## config.mk

```make
export PLATFORM = ihp-sg13g2
export DESIGN_NAME = mod_counter_ctrl
export DESIGN_NICKNAME = d
export VERILOG_FILES = /design/src/rtl/mod_counter_ctrl.sv
export SDC_FILE = /design/constraint.sdc
export NUM_CORES = 1
export LEC_CHECK = 0
export BUFFER_PORTS_ARGS = -buffer_cell sg13g2_buf_4
export CORE_AREA = 20 20 83 86
export CTS_CLUSTER_SIZE = 8
export DETAILED_ROUTE_END_ITERATION = 8
export DIE_AREA = 0 0 103 106
export PLACE_DENSITY = 0.48
export SYNTH_ARGS = -nofsm -noshare
export SYNTH_HDL_FRONTEND = slang
export SYNTH_SLANG_ARGS = --single-unit
```

## constraint.sdc

```tcl
create_clock -name clock -period 2 [get_ports clock]
set_input_delay 0.1 -clock clock [delete_from_list [all_inputs] [get_ports clock]]
set_output_delay 0.1 -clock clock [all_outputs]
set_load 0.005 [all_outputs]
```

## src/rtl/mod_counter_ctrl.sv

```systemverilog
// Modulo-N counter controller: programmable modulus, one-shot/free-run, start/pause/resume/abort.
// Optional prescaler on the count step is enabled by defining MODCTRL_PRESCALE_EN.
module mod_counter_ctrl #(
    parameter int WIDTH       = 4,
    parameter int DEFAULT_MOD = 5
`ifdef MODCTRL_PRESCALE_EN
    ,
    parameter int DIV_W       = 4
`endif
) (
    input  logic             clock,
    input  logic             reset,
    input  logic             cfg_valid,
    output logic             cfg_ready,
    input  logic [WIDTH-1:0] cfg_mod,
    input  logic             cfg_oneshot,
`ifdef MODCTRL_PRESCALE_EN
    input  logic [DIV_W-1:0] cfg_div,
`endif
    input  logic             start,
    input  logic             stop,
    output logic [WIDTH-1:0] count,
    output logic             tc,
    output logic             busy,
    output logic             done
);

    // state   | meaning
    // S_IDLE  | stopped, count 0, config accepted
    // S_RUN   | counting one value per step
    // S_PAUSE | count held, waiting for resume (start) or abort (stop)
    // S_DONE  | one-shot cycle finished, done held, config accepted
    typedef enum logic [1:0] {S_IDLE, S_RUN, S_PAUSE, S_DONE} state_t;

    state_t           state_q, state_d;
    logic [WIDTH-1:0] count_q, count_d;
    logic [WIDTH-1:0] mod_q;
    logic [WIDTH-1:0] mod_last;
    logic             oneshot_q;
    logic             done_q, done_d;
    logic             cfg_take;
    logic             at_last;
    logic             step;
    logic             pre_clr;

    // A modulus of 0 wraps to all-ones here, which gives the 2**WIDTH count for free.
    assign mod_last  = mod_q - WIDTH'(1);
    assign at_last   = (count_q == mod_last);
    assign cfg_ready = (state_q == S_IDLE) || (state_q == S_DONE);
    assign busy      = (state_q == S_RUN) || (state_q == S_PAUSE);
    assign cfg_take  = cfg_valid && cfg_ready;
    assign tc        = (state_q == S_RUN) && step && at_last;
    assign count     = count_q;
    assign done      = done_q;

`ifdef MODCTRL_PRESCALE_EN
    logic [DIV_W-1:0] div_q;
    logic [DIV_W-1:0] pre_cnt;

    assign step = (pre_cnt == div_q);

    always_ff @(posedge clock or negedge reset) begin
        if (!reset) begin
            pre_cnt <= '0;
        end else if (pre_clr || state_q != S_RUN || step) begin
            pre_cnt <= '0;
        end else begin
            pre_cnt <= pre_cnt + DIV_W'(1);
        end
    end

    always_ff @(posedge clock or negedge reset) begin
        if (!reset) begin
            div_q <= '0;
        end else if (cfg_take) begin
            div_q <= cfg_div;
        end
    end
`else
    assign step = 1'b1;
`endif

    always_comb begin
        state_d = state_q;
        count_d = count_q;
        done_d  = done_q;
        pre_clr = 1'b0;
        if (cfg_take) begin
            done_d = 1'b0;
        end
        case (state_q)
            S_IDLE, S_DONE: begin
                if (start) begin
                    state_d = S_RUN;
                    count_d = '0;
                    done_d  = 1'b0;
                    pre_clr = 1'b1;
                end
            end
            S_RUN: begin
                if (stop) begin
                    // A terminal step coinciding with stop still wraps before pausing.
                    state_d = S_PAUSE;
                    pre_clr = 1'b1;
                    if (tc) begin
                        count_d = '0;
                    end
                end else if (step) begin
                    if (at_last) begin
                        count_d = '0;
                        if (oneshot_q) begin
                            state_d = S_DONE;
                            done_d  = 1'b1;
                        end
                    end else begin
                        count_d = count_q + WIDTH'(1);
                    end
                end
            end
            S_PAUSE: begin
                if (stop) begin
                    state_d = S_IDLE;
                    count_d = '0;
                end else if (start) begin
                    state_d = S_RUN;
                    pre_clr = 1'b1;
                end
            end
            default: begin
                state_d = S_IDLE;
                count_d = '0;
            end
        endcase
    end

    always_ff @(posedge clock or negedge reset) begin
        if (!reset) begin
            state_q <= S_IDLE;
            count_q <= '0;
            done_q  <= 1'b0;
        end else begin
            state_q <= state_d;
            count_q <= count_d;
            done_q  <= done_d;
        end
    end

    always_ff @(posedge clock or negedge reset) begin
        if (!reset) begin
            mod_q     <= WIDTH'(DEFAULT_MOD);
            oneshot_q <= 1'b0;
        end else if (cfg_take) begin
            mod_q     <= cfg_mod;
            oneshot_q <= cfg_oneshot;
        end
    end

endmodule

```

; ---- After elaboration in Yosys (flattened, before gate mapping)
; Cells that the tools add are included.
[word_totals]
input_bits = 10
ff_bits = 12
out_inout_bits = 8
[op_classes]
n_eq_ne = 9
n_reduce_logical = 8
muxes = 18
addsub = 2
[op_table]
columns = operator, count
row1 = 4-bit 2-to-1 mux, 5
row2 = 4-bit case mux with 3 select lines, 1
row3 = 2-bit 2-to-1 mux, 5
row4 = "3-bit inequality test, second input constant", 3
row5 = 2-bit case mux with 3 select lines, 1
row6 = 1-bit 2-to-1 mux, 5
row7 = "4-bit by 1-bit adder with 4-bit output, second input constant", 1
row8 = "2-bit equality test, second input constant", 2
row9 = 4-bit equality test, 1
row10 = "2-bit inequality test, second input constant", 2
row11 = "4-bit by 1-bit subtractor with 4-bit output, second input constant", 1
row12 = 3-bit AND reduction, 1
row13 = "2-bit by 1-bit equality test with 1-bit output, second input constant", 1
row14 = 1-bit logical AND, 2
row15 = 2-bit logical NOT, 1
row16 = 1-bit logical OR, 2
row17 = 1-bit case mux with 2 select lines, 1
row18 = 2-bit AND reduction, 1
row19 = 2-bit OR reduction, 1

; ---- Depth between registers and ports, before layout
; Gate-level depths: netlist of run 1.
[logic_depth]
depth_word = 8
depth_mapped = 6

; ---- Worst setup path before layout of run 1
; No wires, ideal clock.
[synth_timing]
path_kind = reg2reg
startpoint = reg count_q[3] (netlist: count[3])
endpoint = reg state_q[1]
path_stages_with_launch = 6
arrival_time_ps = 860
required_time_ps = 1862
path_buffers = 0
setup_ps = 138
setup_slack_ps = 1002
cell_sequence = dfrbpq_1 xnor2_1 mux2_1 o21ai_1 nand3_1 a221oi_1
[synth_via]
elab_chain_cells = 3
[synth_lines]
columns = item, line
row1 = from (decl), 36  ; logic [WIDTH-1:0] count_q, count_d;
row2 = from (signal assigned), 143  ; count_q <= count_d;
row3 = 4-bit equality test, 48  ; assign at_last = (count_q == mod_last);
row4 = 3-bit inequality test (no line), -
row5 = 2-bit AND reduction (no line), -
row6 = to (signal assigned), 142  ; state_q <= state_d;
row7 = to (decl), 35  ; state_t state_q, state_d;
; No other way between the ends.
; A chain may end at the register's enable or synchronous reset.

; ---- Worst setup path in the final report of run 1
[layout_timing]
startpoint = reg count_q[3] (netlist: count[3])
endpoint = out tc
[layout_via]
elab_chain_cells = 2
[layout_lines]
columns = item, line
row1 = 4-bit equality test, 48
row2 = 1-bit logical AND, 52  ; assign tc = (state_q == S_RUN) && step && at_last;
row3 = to (decl), 23  ; output logic tc,
; No other way between the ends.

==> results of run 1 <==
## stage by stage
| step | area [µm²] | cells | util | hold slack, ns |
|---|---|---|---|---|
| 2_1_floorplan | 1230 | 76 | - | 0.181 |
| 3_3_place_gp | 1480 | 94 | 0.392 | 0.255 |
| 4_1_cts | 1510 | 97 | 0.399 | 0.0750 |
| 6_report | 1510 | 97 | 0.399 | 0.0818 |
| 3_5_place_dp | 1480 | 94 | 0.392 | 0.257 |
| 5_1_grt | 1510 | 97 | 0.399 | 0.0751 |
## worst register-to-register path, stage delays in order, from the launching register on
cell and delay, ns:
sg13g2_dfrbpq_1 0.25, sg13g2_xnor2_1 0.14, sg13g2_mux2_1 0.19, sg13g2_o21ai_1 0.14, sg13g2_nand3_1 0.15, sg13g2_a221oi_1 0.14
## layout by cell type, fill, tap and decap left out, types with 4 or more instances in the layout
cell	n
sg13g2_nand2b_1	4
sg13g2_nand3_1	4
sg13g2_a21oi_1	4
sg13g2_nand2_1	12
sg13g2_buf_4	17
sg13g2_mux2_1	4
sg13g2_o21ai_1	10
sg13g2_dfrbpq_1	12
## how the worst max path moves through the flow
stage / from / end / slack [ns] / cells past startpoint
6_report: count[3]$_DFFE_PN0P_ / tc / 0.64 / 6
4_1_cts: count[3]$_DFFE_PN0P_ / tc / 0.61 / 6
3_5_place_dp: count[3]$_DFFE_PN0P_ / tc / 0.83 / 6
2_1_floorplan: count[3]$_DFFE_PN0P_ / state_q[1]$_DFFE_PN0P_ / 1.00 / 5
3_3_place_gp: count[3]$_DFFE_PN0P_ / tc / 0.86 / 6
5_1_grt: count[3]$_DFFE_PN0P_ / tc / 0.53 / 6
## cells by family after synthesis
logic type / count (synthesis) / share of synthesized area
DFF: 12 / 0.479
buffers and inverters: 3 / 0.0163
muxes: 4 / 0.0592
AOI/OAI and AO/OA: 19 / 0.157
xor gates and xnor gates: 5 / 0.0592
and+or+nand+nor: 33 / 0.229
## sequential cells by signal, summed over array words and instances (netlist names)
name	count
oneshot_q	1
count	4
state_q	2
mod_q	4
done	1
## metal layers
layer	up-vias	routed length, µm	part of all wire	GRT usage
Metal4	0	3	0.0013	0
Metal5	-	0	0	0
Metal2	256	1190	0.54	0.0745
Metal1	316	-	-	-
Metal3	2	1030	0.46	0.0523
## power groups by stage
stage,registers [mW],logic [mW],clock network (mW)
5_1_grt,0.517,0.371,0.0909
3_3_place_gp,0.514,0.333,0
2_1_floorplan,0.493,0.228,0
6_report,0.504,0.331,0.0811
3_5_place_dp,0.513,0.335,0
4_1_cts,0.506,0.338,0.0837
## cell type report
class / instances / area (µm²)
sequential: 12 / 588
clock buffer: 3 / 27.2
timing repair buffer: 19 / 261
multi-input combinational: 61 / 619
inverter: 2 / 10.9
fill: 239 / 2270
==> impl_metrics.toml, run 1 <==
[pwr]
cellPowerDensity_nw_per_um2 = 609
power.net_switching_mw = 0.260
peakVddDrop_v = 0.00385
clockPowerShare = 0.088
power.sequential.fraction = 0.550
p_leak_nw = 150
combPwrFrac = 0.361
power.internal_mw = 0.657
swShare = 0.283
p_total_mw = 0.917

[worst_setup_path]
critPathMaxStageDelay_ns = 0.25
path_buf_inv = 1
startpoint_type = "register"
critical-path-slowest-cell = "sg13g2_dfrbpq_1"
critical_path_s_top_delay_family = "simple AND/OR/NAND/NOR gates"
r2r-end = "state_q[1]$_DFFE_PN0P_"
worstSetupPathType = "register to output pin"
arrival_ns = 1.26
worstReg2RegStart = "count[3]$_DFFE_PN0P_"
critical_path.most_common_cell = "sg13g2_and2_1"
setup.worst_path.end_class = "output pin"
worst-endpoint-required_ns = 1.90
worstPathMaxFanout = 4
worstPathCellList = "xnor2_1 > mux2_1 > o21ai_1 > and2_1 > and2_1 > buf_4"
r2r_setup_slack_ns = 0.86
rr_worst_depth = 5

[drt]
per_cell_routed_wire_length_um = 22.9
vias = 574
initialDrtViolationCount = 7
postRouteWirelength_um = 2220
antenna_left = 0
drc_errors = 0
drt_pre_antenna_iters = 3
post_drt_via_cell_ratio = 5.92

[logic_synthesis]
mappedNetlistArea_um2 = 1230
synth_seq_cells = 12
cell_types_with_the_highest_counts_after_synthesis = "sg13g2_dfrbpq_1 (12), sg13g2_nand2_1 (12), sg13g2_o21ai_1 (10)"
synthDistinctLibCells = 20
synth_area_per_cell_um2 = 16.1
syn-instance-count = 76
synth-seq-area-share = 0.479
post-synth-top-area-fraction = 0.479
yosys_warnings = 1
synth_flop_cell = "sg13g2_dfrbpq_1"
synth.area.top_cells = "sg13g2_dfrbpq_1 (48%), sg13g2_o21ai_1 (7.4%), sg13g2_nand2_1 (7.1%)"
mappedNetlistNets = 86
synthDominantAreaCellType = "sg13g2_dfrbpq_1"

[clocking]
cts.reportedPaths.clkPinSlew_ns = 0.08
cts-buffers-inserted = 3
tritoncts_clock_tree = "done"
clk_path_buf_depth = 2
cts.hold.buffers_added = 0
cts.sinks = 12
cts_setup_buffers = 0
ctsHtreeMaxLevel = 1
cts_resized = 0
clkLatencyLatePin_ns = 0.17
clock-root-buffer = "sg13g2_buf_2"

[sta]
timing.fmax_ghz = 0.734
final.setup.worst_slack_ns = 0.637
setup-violations-final = 0
rsz0062_at_grt = "false"
final_clock_period_utilization_by_the_worst_path = 0.682
finalHoldViolations = 0
finalSetupTns_ns = 0
worst-slew-pin-transition_ns = 0.234
fin_worst_skew_ns = 0.00882
final-max-slew-violation-count = 0
max_fanout_violation_count = 0
max-slew-margin-rel = 0.907
period_needed_ns = 1.36

[global_route]
grt_max_degree = 9
grt_remaining_overflow = 0
grt_first_pass_wirelength_um = 3690
globalRouteTotalUtil = 0.0309
grt_pass1_vias = 608
grt_antenna_before_repair = 0

[place]
pre_cts_slack_ns = 0.833
io_buffer_count = 17
place.gp.congestion = 0.516
place_hpwl_um = 1820

[min_path]
hold_path.startpoint = "cfg_mod[0]"
min_path_cells = 2
worst_hold_path_type = "input port to register"
min_to = "mod_q[0]$_DFFE_PN1P_"

[final_layout]
post_layout_net_count = 109
drive_gt1_frac = 0.216
area_delta_synth_final_pct = 22.8
antenna-diode-count = 0

[floorplanning]
num_tap_cells = 0
initial_util = 0.325
floorplan.die.width_um = 103
coreArea_um2 = 3770
die_y_extent_um = 106
die_area_um2 = 10900
row_count = 16
num_io_pins = 18

[outcome]
result_of_the_run = "complete, no violations"

[flow_run]
max-cap-violations = 0
No activity file was read; power rests on OpenSTA's default activity.
==> inputs of run 2 (changes only) <==
--- a/config.mk
+++ b/config.mk
@@ -10,7 +10,7 @@
 export CTS_CLUSTER_SIZE = 8
 export DETAILED_ROUTE_END_ITERATION = 8
 export DIE_AREA = 0 0 103 106
-export PLACE_DENSITY = 0.48
+export PLACE_DENSITY = 0.5
 export SYNTH_ARGS = -nofsm -noshare
 export SYNTH_HDL_FRONTEND = slang
 export SYNTH_SLANG_ARGS = --single-unit
==> constraint.sdc (replaced) <==
create_clock -name clock -period 1.2 [get_ports clock]
set_input_delay 0.06 -clock clock [delete_from_list [all_inputs] [get_ports clock]]
set_output_delay 0.06 -clock clock [all_outputs]
set_load 0.005 [all_outputs]
==> impl_metrics.toml, run 2 (synthesized netlist as in run 1, its figures left out) <==
[drt]
per_cell_routed_wire_length_um = 23.2
vias = 570
drc_errors = 0
postRouteWirelength_um = 2370
drt_pre_antenna_iters = 2
antenna_left = 0
initialDrtViolationCount = 35
post_drt_via_cell_ratio = 5.59

[worst_setup_path]
worstPathCellList = "xnor2_1 > mux2_1 > o21ai_1 > and2_2 > and2_1 > buf_8"
worstSetupPathType = "register to output pin"
arrival_ns = 1.11
setup.worst_path.end_class = "output pin"
path_buf_inv = 1
worst-endpoint-required_ns = 1.14
startpoint_type = "register"
worstPathMaxFanout = 2
critical-path-slowest-cell = "sg13g2_dfrbpq_2"
critical_path_s_top_delay_family = "simple AND/OR/NAND/NOR gates"
critPathMaxStageDelay_ns = 0.21

[global_route]
grt_pass1_vias = 649
grt_remaining_overflow = 0
globalRouteTotalUtil = 0.0327
grt_antenna_before_repair = 0
grt_first_pass_wirelength_um = 3920
grt_max_degree = 9

[min_path]
worst_hold_path_type = "input port to register"

[final_layout]
post_layout_net_count = 114
drive_gt1_frac = 0.225
area_delta_synth_final_pct = 26.8
layout_commonest_cell = "sg13g2_buf_4"
most-common-layout-cells = "sg13g2_buf_4 (16), sg13g2_nand2_1 (12), sg13g2_dfrbpq_1 (11), sg13g2_o21ai_1 (10), sg13g2_buf_1 (7)"
post-route-cell-area_um2 = 1550
finish.utilization = 0.412
antenna-diode-count = 0

[sta]
final.setup.worst_slack_ns = 0.0308
period_needed_ns = 1.17
worst-slew-pin-transition_ns = 0.228
fin_worst_skew_ns = 0.00207
timing.fmax_ghz = 0.855
rsz0062_at_grt = "true"
finalHoldViolations = 0
setup-violations-final = 0
max-slew-margin-rel = 0.909
final_clock_period_utilization_by_the_worst_path = 0.974
max_fanout_violation_count = 0
final-max-slew-violation-count = 0

[pwr]
power.net_switching_mw = 0.443
p_leak_nw = 146
power.internal_mw = 1.12
power.sequential.fraction = 0.531
swShare = 0.283
combPwrFrac = 0.386
peakVddDrop_v = 0.00886
clockPowerShare = 0.083
cellPowerDensity_nw_per_um2 = 1010

[place]
place.gp.congestion = 0.522
io_buffer_count = 17
pre_cts_slack_ns = 0.116
place_area_um2 = 1490
place_hpwl_um = 1890

[floorplanning]
floorplan.die.width_um = 103
die_y_extent_um = 106
initial_util = 0.325
num_io_pins = 18
num_tap_cells = 0
die_area_um2 = 10900
row_count = 16
coreArea_um2 = 3770

[clocking]
clock-root-buffer = "sg13g2_buf_2"
cts-buffers-inserted = 3
clkLatencyLatePin_ns = 0.17
cts.hold.buffers_added = 0
cts.sinks = 12
tritoncts_clock_tree = "done"
ctsHtreeMaxLevel = 1
clk_path_buf_depth = 2
cts.reportedPaths.clkPinSlew_ns = 0.07

[outcome]
result_of_the_run = "complete, no violations"

[flow_run]
max-cap-violations = 0
-- run 2: worst reg2reg max path, stage delays in order (launching register included) --
cell and delay (ns):
sg13g2_dfrbpq_2 0.21, sg13g2_xnor2_1 0.12, sg13g2_mux2_1 0.19, sg13g2_o21ai_1 0.12
sg13g2_buf_1 0.11, sg13g2_nand3_1 0.11, sg13g2_a221oi_1 0.14
-- run 2: power groups by stage --
stage	registers [mW]	logic (mW)	clock network, mW
detailed placement	0.845	0.581	0
CTS	0.833	0.603	0.138
floorplan	0.821	0.380	0
finish	0.831	0.605	0.130
global route	0.847	0.677	0.154
global placement	0.845	0.577	0
-- run 2: final timing paths --
check,to,slack (ns),cells after the start,start
min reg2reg,mod_q[0]$_DFFE_PN1P_,0.33,2,mod_q[0]$_DFFE_PN1P_
min in group asynchronous,count[3]$_DFFE_PN0P_,0.10,1,reset
max reg2reg,state_q[1]$_DFFE_PN0P_,0.08,6,count[3]$_DFFE_PN0P_
max,tc,0.03,6,count[3]$_DFFE_PN0P_
min,mod_q[2]$_DFFE_PN1P_,0.04,2,cfg_mod[2]
max in group asynchronous,done$_DFF_PN0_,0.86,2,reset
-- run 2: routing by layer --
metal | global-route usage | wire length (µm) | vias up
Metal1 | - | - | 323
Metal2 | 0.0818 | 1290 | 247
Metal3 | 0.0530 | 1080 | 0
Metal4 | 0 | 0 | 0
Metal5 | 0 | 0 | -
-- run 2: cell type report --
cell class	instances	area, µm²
fillers	246	2220
flip-flops and latches	12	590
multi-input cells	61	621
inverters	2	10.9
clock buffers	3	27.2
repair buffers	24	307
-- run 2: timing repair --
action	4_1_cts	5_1_grt
setup buffers	2	1
setup endpoints to repair	1	2
resized for setup	1	2
pin swaps	2	2
-- run 2: stage by stage --
stage	TNS (ns)	total power [mW]	hold WS, ns	std cells
after floorplan	0	1.20	0.141	76
after global placement	0	1.42	0.215	96
after detailed placement	0	1.43	0.218	96
after CTS	-0.00751	1.57	0.0322	101
after global routing	-0.120	1.68	0.0241	102
final	0	1.57	0.0379	102
==> inputs of run 3 (changes only) <==
--- a/config.mk
+++ b/config.mk
@@ -11,6 +11,7 @@
 export DETAILED_ROUTE_END_ITERATION = 8
 export DIE_AREA = 0 0 103 106
 export PLACE_DENSITY = 0.5
+export SETUP_SLACK_MARGIN = 0.1
 export SYNTH_ARGS = -nofsm -noshare
 export SYNTH_HDL_FRONTEND = slang
 export SYNTH_SLANG_ARGS = --single-unit
==> impl_metrics.toml, run 3 (synthesized netlist as in run 1, its figures left out) <==
[outcome]
result_of_the_run = "complete, no violations"

[final_layout]
fillCellCount = 246
most-common-layout-cells = "sg13g2_buf_4 (16), sg13g2_nand2_1 (12), sg13g2_dfrbpq_1 (11), sg13g2_o21ai_1 (10), sg13g2_buf_1 (7)"
post_layout_net_count = 114
drive_gt1_frac = 0.225
layout_commonest_cell = "sg13g2_buf_4"
sequential_cell_area_um2 = 590
antenna-diode-count = 0
multi_input_comb_area_um2 = 621
area_delta_synth_final_pct = 26.8

[floorplanning]
die_y_extent_um = 106
initial_util = 0.325
num_io_pins = 18
row_count = 16
floorplan.die.width_um = 103
num_tap_cells = 0
coreArea_um2 = 3770
die_area_um2 = 10900

[global_route]
grt_remaining_overflow = 0
global_route.usage.metal3 = 0.0530
grt_antenna_before_repair = 0
metal2_usage = 0.0818
globalRouteTotalUtil = 0.0327
grt_first_pass_wirelength_um = 3920
grt_busiest_layer = "Metal2"
grt_max_degree = 9
grt_pass1_vias = 649
global_route.usage.metal4 = 0

[sta]
finalSetupTns_ns = 0
final.setup.worst_slack_ns = 0.0305
max_fanout_violation_count = 0
max-slew-margin-rel = 0.910
finalHoldViolations = 0
worst-slew-pin-transition_ns = 0.227
final_clock_period_utilization_by_the_worst_path = 0.975
period_needed_ns = 1.17
rsz0062_at_grt = "true"
timing.fmax_ghz = 0.855
setup-violations-final = 0
fin_worst_skew_ns = 0.00204
final-max-slew-violation-count = 0

[drt]
postRouteWirelength_um = 2370
per_cell_routed_wire_length_um = 23.3
post_drt_via_cell_ratio = 5.61
vias = 572
drt_pre_antenna_iters = 2
initialDrtViolationCount = 36
drc_errors = 0
antenna_left = 0

[clocking]
ctsHtreeMaxLevel = 1
cts-buffers-inserted = 3
clk_path_buf_depth = 2
tritoncts_clock_tree = "done"
cts.hold.buffers_added = 0
cts.reportedPaths.clkPinSlew_ns = 0.07
clkLatencyLatePin_ns = 0.17
cts.sinks = 12
clock-root-buffer = "sg13g2_buf_2"

[flow_run]
max-cap-violations = 0

[min_path]
hold_path.startpoint = "cfg_mod[2]"
worst_hold_path_type = "input port to register"

[worst_setup_path]
worstPathCellList = "xnor2_1 > mux2_1 > o21ai_1 > and2_2 > and2_1 > buf_8"
arrival_ns = 1.11
setup.worst_path.end_class = "output pin"
worstReg2RegStart = "count[3]$_DFFE_PN0P_"
r2r_setup_slack_ns = 0.09
worst-endpoint-required_ns = 1.14
startpoint_type = "register"
critPathLaunch = "count[3]$_DFFE_PN0P_"
worstPathMaxFanout = 2
critical-path-slowest-cell = "sg13g2_dfrbpq_2"
worstSetupPathType = "register to output pin"
critPathMaxStageDelay_ns = 0.21

[place]
pre_cts_slack_ns = 0.116
place_hpwl_um = 1890
io_buffer_count = 17
place.gp.congestion = 0.522

[pwr]
cellPowerDensity_nw_per_um2 = 1010
peakVddDrop_v = 0.00885
p_leak_nw = 146
==> run 3: cell counts in the layout (fill, tap and decap cells not counted) <==
No cell type changed its count.
==> run 3: routing by layer <==
metal | vias to the layer above | wire length, µm
Metal5 | - | 0
Metal3 | 0 | 1080
Metal4 | 0 | 0
Metal1 | 323 | -
Metal2 | 249 | 1290
==> run 3: final timing paths <==
| path | end | depth (start not counted) |
|---|---|---|
| worst max register to register | state_q[1]$_DFFE_PN0P_ | 6 |
| worst min register to register | mod_q[0]$_DFFE_PN1P_ | 2 |
| worst min-delay path | mod_q[2]$_DFFE_PN1P_ | 2 |
| min in group asynchronous | count[3]$_DFFE_PN0P_ | 1 |
| worst max-delay path | tc | 6 |
| max in group asynchronous | done$_DFF_PN0_ | 2 |
==> run 3: metrics by stage <==
step                area (µm²)  power [mW]   util  hold WS [ns]  cells
floorplan                 1230        1.20      -         0.141     76
global placement          1490        1.42  0.396         0.215     96
detailed placement        1490        1.43  0.396         0.218     96
CTS                       1540        1.57  0.407        0.0322    101
global route              1550        1.68  0.412        0.0241    102
finish                    1550        1.57  0.412        0.0379    102
==> run 3: power by group <==
group          internal [mW]  switching (mW)  total (mW)
Clock                 0.0501          0.0794       0.130
Sequential             0.739          0.0923       0.832
Combinational          0.333           0.271       0.604
Total                   1.12           0.443        1.57
==> run 3: final cells by class <==
| cell class | instances | share of cell area |
|---|---|---|
| inverters | 2 | 0.00700 |
| repair buffers | 24 | 0.197 |
| flip-flops and latches | 12 | 0.379 |
| multi-input cells | 61 | 0.399 |
| clock buffers | 3 | 0.0175 |
==> run 3: worst max-delay path, delay by kind of cell, from the launching register on <==
kind,cells,cell delay [ns]
DFF,1,0.21
buffers and inverters,1,0.08
AOI/OAI and AO/OA,1,0.12
xor gates and xnor gates,1,0.12
and+or+nand+nor,2,0.23
muxes,1,0.19
==> run 3: repair_timing <==
item | CTS | global route
setup buffers | 2 | 1
endpoints found under the setup margin | 1 | 7
gates cloned | 0 | 0
pin swaps | 4 | 3
resized for setup | 1 | 2
